### config.mk
export PLATFORM = asap7
export DESIGN_NAME = pipeline_hazard_ctrl
export DESIGN_NICKNAME = d
export VERILOG_FILES = /design/src/rtl/pipeline_hazard_ctrl.sv
export SDC_FILE = /design/constraint.sdc
export NUM_CORES = 1
export LEC_CHECK = 0
export BUFFER_PORTS_ARGS = -buffer_cell BUFx3_ASAP7_75t_R
export CAP_MARGIN = 20
export CORE_UTILIZATION = 40
export CORNER = BC
export CTS_CLUSTER_SIZE = 20
export DETAILED_ROUTE_END_ITERATION = 10
export PLACE_DENSITY = 0.77
export SLEW_MARGIN = 20
export SYNTH_ARGS = -nofsm -noshare
export SYNTH_HDL_FRONTEND = slang
export SYNTH_SLANG_ARGS = --single-unit
### constraint.sdc
# times in ps, capacitances in fF
create_clock -name clk -period 140 [get_ports clk]
set_clock_uncertainty 5 [all_clocks]
set_input_delay 7 -clock clk [delete_from_list [all_inputs] [get_ports clk]]
set_output_delay 7 -clock clk [all_outputs]
set_load 2 [all_outputs]
### src/rtl/pipeline_hazard_ctrl.sv
// Load-use / branch-mispredict hazard control for the IF_ID and ID_EX registers.
// Optional HAZ_STATS_EN adds saturating mispredict and stall counters.
module pipeline_hazard_ctrl #(
    parameter int PC_WIDTH       = 8,
    parameter int REG_ADDR_WIDTH = 5,
    parameter int RECOVER_CYCLES = 1,
    parameter int CNT_WIDTH      = 16
) (
    input  logic                      clk,
    input  logic                      reset,
    input  logic [REG_ADDR_WIDTH-1:0] id_rs,
    input  logic [REG_ADDR_WIDTH-1:0] id_rt,
    input  logic                      id_uses_rt,
    input  logic                      ex_mem_read,
    input  logic [REG_ADDR_WIDTH-1:0] ex_rd,
    input  logic                      ex_br_valid,
    input  logic                      ex_prediction,
    input  logic                      ex_taken,
    input  logic [PC_WIDTH-1:0]       ex_target,
    input  logic [PC_WIDTH-1:0]       ex_save_pc,
    input  logic [PC_WIDTH-1:0]       ex_pc,
    output logic                      pc_write,
    output logic                      if_id_write,
    output logic                      if_id_flush,
    output logic                      id_ex_flush,
    output logic                      redirect_valid,
    output logic [PC_WIDTH-1:0]       redirect_pc,
`ifdef HAZ_STATS_EN
    output logic [CNT_WIDTH-1:0]      stat_mispredicts,
    output logic [CNT_WIDTH-1:0]      stat_stalls,
`endif
    output logic                      upd_valid,
    output logic                      upd_taken,
    output logic [PC_WIDTH-1:0]       upd_pc
);

    typedef enum logic {RUN, RECOVER} state_t;

    state_t              state_q, state_d;
    logic [2:0]          rec_cnt_q, rec_cnt_d;
    logic                upd_valid_q, upd_valid_d;
    logic                upd_taken_q, upd_taken_d;
    logic [PC_WIDTH-1:0] upd_pc_q, upd_pc_d;
    logic                mispredict, load_use;

    assign mispredict = ex_br_valid & (ex_taken != ex_prediction);
    assign load_use   = ex_mem_read & (ex_rd != '0) &
                        ((ex_rd == id_rs) | (id_uses_rt & (ex_rd == id_rt)));

    always_comb begin
        state_d        = state_q;
        rec_cnt_d      = rec_cnt_q;
        upd_valid_d    = 1'b0;
        upd_taken_d    = upd_taken_q;
        upd_pc_d       = upd_pc_q;
        pc_write       = 1'b1;
        if_id_write    = 1'b1;
        if_id_flush    = 1'b0;
        id_ex_flush    = 1'b0;
        redirect_valid = 1'b0;
        redirect_pc    = '0;
        case (state_q)
            RUN: begin
                if (mispredict) begin
                    redirect_valid = 1'b1;
                    redirect_pc    = ex_taken ? ex_target : ex_save_pc;
                    if_id_flush    = 1'b1;
                    id_ex_flush    = 1'b1;
                    rec_cnt_d      = 3'(RECOVER_CYCLES);
                    if (RECOVER_CYCLES != 0) state_d = RECOVER;
                end else if (load_use) begin
                    pc_write    = 1'b0;
                    if_id_write = 1'b0;
                    id_ex_flush = 1'b1;
                end
                if (ex_br_valid) begin
                    upd_valid_d = 1'b1;
                    upd_taken_d = ex_taken;
                    upd_pc_d    = ex_pc;
                end
            end
            RECOVER: begin
                // EX holds only bubbles here, so hazard inputs are not examined
                if_id_flush = 1'b1;
                id_ex_flush = 1'b1;
                rec_cnt_d   = rec_cnt_q - 3'd1;
                if (rec_cnt_q <= 3'd1) state_d = RUN;
            end
            default: state_d = RUN;
        endcase
        // Hold the pipeline in its plain-advance configuration while reset is asserted
        if (reset) begin
            pc_write       = 1'b1;
            if_id_write    = 1'b1;
            if_id_flush    = 1'b0;
            id_ex_flush    = 1'b0;
            redirect_valid = 1'b0;
        end
    end

    always_ff @(posedge clk or posedge reset) begin
        if (reset) begin
            state_q     <= RUN;
            rec_cnt_q   <= '0;
            upd_valid_q <= 1'b0;
            upd_taken_q <= 1'b0;
            upd_pc_q    <= '0;
        end else begin
            state_q     <= state_d;
            rec_cnt_q   <= rec_cnt_d;
            upd_valid_q <= upd_valid_d;
            upd_taken_q <= upd_taken_d;
            upd_pc_q    <= upd_pc_d;
        end
    end

    assign upd_valid = upd_valid_q;
    assign upd_taken = upd_taken_q;
    assign upd_pc    = upd_pc_q;

`ifdef HAZ_STATS_EN
    logic [CNT_WIDTH-1:0] stat_mis_q, stat_mis_d;
    logic [CNT_WIDTH-1:0] stat_stall_q, stat_stall_d;

    always_comb begin
        stat_mis_d   = stat_mis_q;
        stat_stall_d = stat_stall_q;
        if (state_q == RUN) begin
            if (mispredict) begin
                if (stat_mis_q != '1) stat_mis_d = stat_mis_q + 1'b1;
            end else if (load_use) begin
                if (stat_stall_q != '1) stat_stall_d = stat_stall_q + 1'b1;
            end
        end
    end

    always_ff @(posedge clk or posedge reset) begin
        if (reset) begin
            stat_mis_q   <= '0;
            stat_stall_q <= '0;
        end else begin
            stat_mis_q   <= stat_mis_d;
            stat_stall_q <= stat_stall_d;
        end
    end

    assign stat_mispredicts = stat_mis_q;
    assign stat_stalls      = stat_stall_q;
`endif

endmodule

==> metrics, run 1 <==
hpwl dp=306 um; M3 Routed Length=182 um; Non-Filler Instances=256; FP Rows=22; unrepaired setup endpoints after global routing=yes; worst-path cell chain=BUFx3 -> NAND2x2 -> INVx3 -> AND2x4 -> AND2x4 -> BUFx6f; M4 Wirelength=52 um; worst-margin pin slew=47.7 ps; final antenna-violating net count=0; Mapped Avg Cell Area=0.133 um^2; count leader, synth=AND2x2; Overall Power=855 uW; Data required, critical path=128 ps; die height=8.03 um; via count=1324; P_leak=17.0 nW; top-level port count=69; Core ar.=35.6 um^2; Distinct cells, synth=25; die area=64.4 um^2; Vias/cell=5.17; fmax=5870 MHz; Cell Pwr Density=33900 nW/um^2; WL/cell=1.46 um; CTS tree=built; first-pass GRT wire length=633 um; failing checks=setup timing; worst-path fanout max=5; fraction of layout cells with a size suffix above 1=69.3%; CP max stage delay=45 ps; DR DRC count=0; drt first pass iters=2; clock sink count=14; Final setup viols=23; Max-Slew Margin vs Limit=85.1%; CTS buffer count=3; Initial Util=40.8%; Setup Crit Path Kind=flop to output port; Setup Slack @ Placement=-2.24 ps; DP Cell Count=235; worst vdd ir=0.00795 V; area delta synth->final=73.3%; WP data arrival=158 ps; gr usage total=7.66%; Clock Tree Buf Depth=2; Seq/Total Area, Yosys=36.5%; CTS H-Tree Depth=1; CP Launch Type=flop; NumNets Final=260; Post-synth ARST share=100%; Clock Latency Late Sink=30 ps; DRT iter0 DRCs=29; crit path capture type=output port; final core occ=70.8%; synth warn=1; total routed wirelength=374 um; FF+latch count, synth=14; vias in the first global route=1448; most used cell, CP=AND2x4; Root Buffer=BUFx2; Yosys top cell area share=36.5%; Worst-path clk slew=16 ps; final setup margin=-30.2 ps; Fin. Hold Viols=0; Max Cap Violations=0; Die Wd=8.03 um; Inserted Diodes=0; Post-Syn Area=14.5 um^2; Port Buffers=68; grt ovf=0; slowest CP cell=DFFASRHQNx1; main flop type after synthesis=DFFASRHQNx1; M2 Wirelength=114 um; Final Max Slew Viols=0; top cells by area, synth=DFFASRHQNx1 37%, XNOR2x2 11%, AND2x2 10%; largest net degree at the start of global routing=16; Final Critical Period=170 ps; routability cong.=0.537; crit share post-route=122%; Post-synth top cells=17 x AND2x2, 14 x DFFASRHQNx1, 13 x INVx1, 12 x AO21x1, 10 x XNOR2x2; Gate Count Post-Synth=109; cell type with the highest aggregate area in the netlist=DFFASRHQNx1; status=finished with violations; Hold Path Class=primary input to async pin; final setup TNS=-427 ps
report_power, final:
group          switching, mW  internal (mW)  leakage (nW)
sequential            0.0317          0.232          1.67
clock                 0.0435         0.0291         0.130
combinational          0.209          0.310          15.2
total                  0.284          0.571          17.0
worst max-delay path, delay by kind of cell, from the launching register on:
kind / cells / cell delay (ps)
buffers and inverters: 3 / 38
flip-flops: 1 / 45
AND/OR/NAND/NOR: 3 / 43
layout by cell type, fill, tap and decap left out, drive strengths merged, types with 2 or more instances in the layout:
cell,count
BUF,93
AND2,19
INV,15
DFFASRHQN,14
TIEHI,14
AO21,14
XNOR2,10
OA21,9
OR2,8
AND3,3
NAND2,3
AOI21,2
XOR2,2
logic make-up (layout without fill, tap and decap cells):
group           after synthesis  count (layout)  share of synthesized area (%)
simple gates                 38              39                           25.6
xor+xnor                     12              12                           13.3
flops                        14              14                           36.5
other cells                   1              14                          0.301
compound gates               25              25                           16.5
buf+inv                      19             108                           7.72
repair_timing:
action | CTS | global route
setup endpoints to repair | 19 | 25
setup buffers | 10 | 1
cloned | 1 | 0
endpoints found under the hold margin | 23 | 0
hold buffers | 10 | 0
pin swaps | 10 | 2
resized for setup | 35 | 1
final cells by class:
cell class / count / area [um^2]
fillers: 183 / 10.4
multi-input cells: 76 / 8.68
repair buffers: 90 / 8.37
flip-flops and latches: 14 / 5.31
well taps: 44 / 1.28
inverters: 15 / 0.729
tie cells: 14 / 0.612
clock buffers: 3 / 0.219
per-layer routing:
layer | GRT usage (%) | share of wire, % | vias to the layer above
M7 | 0 | 0 | -
M6 | 0 | 0 | 0
M5 | 3.64 | 6.7 | 0
M4 | 5.73 | 14 | 30
M3 | 15.5 | 49 | 101
M2 | 12.8 | 30 | 657
M1 | - | - | 536
registers in the layout (all words and copies together) (netlist names):
register,count
upd_valid,1
upd_pc,8
state_q,1
upd_taken,1
rec_cnt_q,3
stage by stage:
stage / instance area (um^2) / hold slack, ps
6_report: 25.2 / 1.68
5_1_grt: 25.2 / 2.60
4_1_cts: 25.5 / 0.773
3_5_place_dp: 22.4 / 26.8
3_3_place_gp: 22.4 / 27.1
2_1_floorplan: 15.1 / 7.67
path summary, 6_finish.rpt:
path                       startpoint              to  slack [ps]  cells after the start
max                           state_q  redirect_pc[5]         -30                      6
min                             reset         state_q           2                      4
max reg2reg                   state_q    rec_cnt_q[2]         -26                      8
min reg2reg                 upd_pc[4]       upd_pc[4]          45                      2
max in group asynchronous       reset       upd_pc[5]         113                      4
min in group clk             ex_taken    rec_cnt_q[0]           5                      3
No activity file was read; power rests on OpenSTA's default activity.
==> inputs of run 2 (changes only) <==
MAX_ROUTING_LAYER = M5   (was not set)
PLACE_DENSITY = 0.74   (was 0.77)
clock period = 210 ps   (was 140 ps; I/O delays follow)
==> metrics, run 2 (same netlist as run 1, synthesis figures left out) <==
status=finished clean; Port Buffers=68; most frequent cells in the layout=70 x BUFx3, 17 x AND2x2, 14 x DFFASRHQNx1, 14 x TIEHIx1; Worst Min Path Start=ex_br_valid; Hold Path Class=primary input to flop; die height=8.03 um; crit share post-route=96.4%; Final Max Slew Viols=0; Final setup viols=0; worst-path cell chain=NAND2x2 -> INVx2 -> AND2x4 -> AND2x2 -> BUFx3; DR DRC count=0; total routed wirelength=341 um; Clock Latency Late Sink=30 ps; CP bufs+invs=2; Core ar.=35.6 um^2; max FFs per register=8; fmax=4940 MHz; routability cong.=0.546; WL/cell=1.39 um; Final Critical Period=203 ps; worst reg2reg path depth=5; Cell Pwr Density=22100 nW/um^2; WP data arrival=187 ps; final core occ=64.7%; cell family with most CP delay=simple AND/OR/NAND/NOR gates; via count=1267; fraction of layout cells with a size suffix above 1=67.2%; slowest CP cell=DFFASRHQNx1; Fin. Hold Viols=0; Hold Path End=upd_valid; final setup TNS=0 ps; top-level port count=69; largest net degree at the start of global routing=16; Die Wd=8.03 um; CP Launch Type=flop; M3 Routed Length=167 um; Max-Slew Margin vs Limit=85.2%; NumNets Final=249; Max Cap Violations=0; hpwl dp=304 um; clock sink count=14; Setup Crit Path Kind=flop to output port; R2R Setup Slk=45 ps; unrepaired setup endpoints after global routing=no; final antenna-violating net count=0; Vias/cell=5.17; worst-path fanout max=14; CP max stage delay=50 ps; area delta synth->final=58.4%; Clock Tree Buf Depth=2; hold slack=3.10 ps; worst vdd ir=0.00421 V; FP Rows=22; crit path capture type=output port; Initial Util=40.8%; Resize count post-CTS=0; r2r endpoint=rec_cnt_q[2]; RR Startpoint=state_q; CTS tree=built; grt ovf=0; worst-margin pin slew=47.5 ps; drt first pass iters=2; M2 Wirelength=109 um; vias in the first global route=1344; Inserted Diodes=0; Root Buffer=BUFx2; P_leak=14.4 nW; Data required, critical path=195 ps; Worst-path clk slew=17 ps; DRT iter0 DRCs=10; first-pass GRT wire length=581 um; Hold Crit Depth=3; commonest non-fill, non-tap cell in the layout=BUFx3; gr usage total=8.94%; M4 Wirelength=37 um; CTS H-Tree Depth=1; die area=64.4 um^2; CTS buffer count=3
[run 2: tightest hold or removal path, delay by kind of cell]
family | cells | cell delay (ps)
and+or+nand+nor | 1 | 11
buffers and inverters | 2 | 27
[run 2: report_power, final]
group	total (mW)	internal, mW	switching (mW)	leakage [nW]
clock network	0.0489	0.0194	0.0295	0.130
logic	0.284	0.164	0.119	12.6
registers	0.177	0.154	0.0223	1.67
[run 2: layout make-up]
type | instances | area, um^2
fillers | 208 | 12.6
multi-input cells | 75 | 8.06
repair buffers | 80 | 6.85
flip-flops and latches | 14 | 5.31
well taps | 44 | 1.28
inverters | 15 | 0.685
tie cells | 14 | 0.612
clock buffers | 3 | 0.219
[run 2: repair_timing]
action                                 4_1_cts  5_1_grt
setup endpoints to repair                    0        8
hold buffers                                10        0
endpoints found under the hold margin       23        0
setup buffers                                0        1
[run 2: worst max-delay path by stage]
stage | start | endpoint | slack [ps] | depth (start not counted)
2_1_floorplan | state_q | rec_cnt_q[1] | 57 | 6
3_3_place_gp | state_q | redirect_pc[7] | 41 | 5
3_5_place_dp | state_q | redirect_pc[1] | 38 | 5
4_1_cts | state_q | redirect_pc[1] | 2 | 5
5_1_grt | state_q | redirect_pc[4] | 0.6 | 5
6_report | state_q | redirect_pc[1] | 7 | 5
[run 2: stage by stage]
| step | instances | cell area, um^2 | total power [mW] | setup WS (ps) |
|---|---|---|---|---|
| after detailed placement | 231 | 22.0 | 0.456 | 37.6 |
| after global routing | 245 | 23.0 | 0.526 | 0.602 |
| after floorplan | 122 | 15.1 | 0.362 | 56.8 |
| final | 245 | 23.0 | 0.509 | 7.47 |
| after CTS | 244 | 22.9 | 0.509 | 2.15 |
| after global placement | 231 | 22.0 | 0.452 | 40.6 |
[run 2: layer usage]
metal,GRT usage [%],vias to the layer above,part of all wire [%]
M3,14.5,99,49
M5,3.11,0,7.6
M1,-,514,-
M7,-,-,0
M6,-,0,0
M4,4.03,40,11
M2,11.9,614,32
==> inputs of run 3 (changes only) <==
--- a/constraint.sdc
+++ b/constraint.sdc
@@ -5,2 +5,2 @@
 set_output_delay 10.5 -clock clk [all_outputs]
-set_load 2 [all_outputs]
+set_load 0.5 [all_outputs]
==> metrics, run 3 (same netlist as run 1, synthesis figures left out) <==
Overall Power=513 uW; worst-path fanout max=14; DR DRC count=0; vias in the first global route=1291; Vias/cell=5.04; die area=64.4 um^2; Setup Crit Path Kind=flop to output port; Root Buffer=BUFx2; gr usage total=9.01%; die height=8.03 um; worst-path cell chain=NAND2x2 -> INVx2 -> AND2x4 -> AND2x2 -> BUFx3; drt first pass iters=2; CP Launch Type=flop; CP max stage delay=50 ps; total routed wirelength=344 um; Fillers=210; area delta synth->final=59.6%; worst reg2reg path depth=5; WL/cell=1.40 um; Die Wd=8.03 um; fraction of layout cells with a size suffix above 1=67.3%; max FFs per register=8; final antenna-violating net count=0; hpwl dp=299 um; routability cong.=0.543; Clock Latency Late Sink=31 ps; Setup Slack @ Placement=40.0 ps; most frequent cells in the layout=70 x BUFx3, 17 x AND2x2, 14 x DFFASRHQNx1, 14 x TIEHIx1; fmax=4990 MHz; DRT iter0 DRCs=21; CTS buffer count=3; via count=1241; crit share post-route=95.4%; Hold Path Class=primary input to flop; grt ovf=0; Max Cap Violations=0; worst vdd ir=0.00457 V; crit path capture type=output port; NumNets Final=249; Port Buffers=68; Worst-path clk slew=18 ps; CTS tree=built; Resize count post-CTS=0; unrepaired setup endpoints after global routing=no; largest net degree at the start of global routing=16; clock sink count=14; top-level port count=69; FP Rows=22; status=finished clean; Hold Crit Depth=3; Data required, critical path=195 ps; Multi-input gate area=8.06 um^2; Clock Tree Buf Depth=2; Inserted Diodes=0; first-pass GRT wire length=573 um; commonest non-fill, non-tap cell in the layout=BUFx3; final setup TNS=0 ps; CTS H-Tree Depth=1; Final Critical Period=200 ps; Register Area=5.31 um^2; Core ar.=35.6 um^2; Fin. Hold Viols=0; WP data arrival=185 ps; Final setup viols=0; Final Max Slew Viols=0; final setup margin=9.68 ps; P_leak=14.6 nW; Max-Slew Margin vs Limit=85.5%; slowest CP cell=DFFASRHQNx1; Cell Pwr Density=22100 nW/um^2; worst-margin pin slew=46.4 ps; Initial Util=40.8%
==> run 3: worst paths after layout <==
path	start	end	slack (ps)
worst max-delay path	state_q	redirect_pc[3]	10
worst min-delay path	ex_br_valid	upd_valid	2
worst max register to register	state_q	rec_cnt_q[2]	44
worst min register to register	upd_pc[4]	upd_pc[4]	45
max in group asynchronous	reset	upd_taken	180
min in group asynchronous	reset	state_q	4
==> run 3: routing by layer <==
metal | up-vias | track usage (%) | routed length, um
M1 | 515 | - | -
M2 | 598 | 12.9 | 124
M3 | 87 | 13.9 | 162
M4 | 41 | 3.90 | 30
M5 | 0 | 3.37 | 26
M6 | 0 | - | 0
M7 | - | - | 0
==> run 3: final cells by class <==
class | count | area share, %
Multi-Input combinational cell | 75 | 34.8
Timing Repair Buffer | 80 | 29.5
Sequential cell | 14 | 22.9
Tap cell | 44 | 5.53
Inverter | 15 | 2.95
Tie cell | 14 | 2.64
Clock buffer | 4 | 1.70
==> run 3: worst max-delay path, delay by kind of cell, from the launching register on <==
family	cells	cell delay, ps
buf+inv	2	34
flops	1	50
simple gates	3	66
==> run 3: through the flow <==
stage / cell area, um^2 / hold WS, ps / utilization [%] / cells
4_1_cts: 23.1 / 1.45 / 64.9 / 245
3_5_place_dp: 22.0 / 30.8 / 61.8 / 231
3_3_place_gp: 22.0 / 30.6 / 61.8 / 231
2_1_floorplan: 15.1 / 11.2 / - / 122
5_1_grt: 23.2 / 2.60 / 65.2 / 246
6_report: 23.2 / 1.69 / 65.2 / 246
==> run 3: power breakdown <==
group	leakage [nW]	switching, mW	internal [mW]
logic	12.6	0.101	0.163
clock network	0.283	0.0323	0.0406
registers	1.67	0.0217	0.154
==> run 3: repair_timing <==
action,4_1_cts,5_1_grt
setup endpoints to repair,0,8
hold buffers,10,0
setup buffers,0,1
hold endpoints to repair,23,0
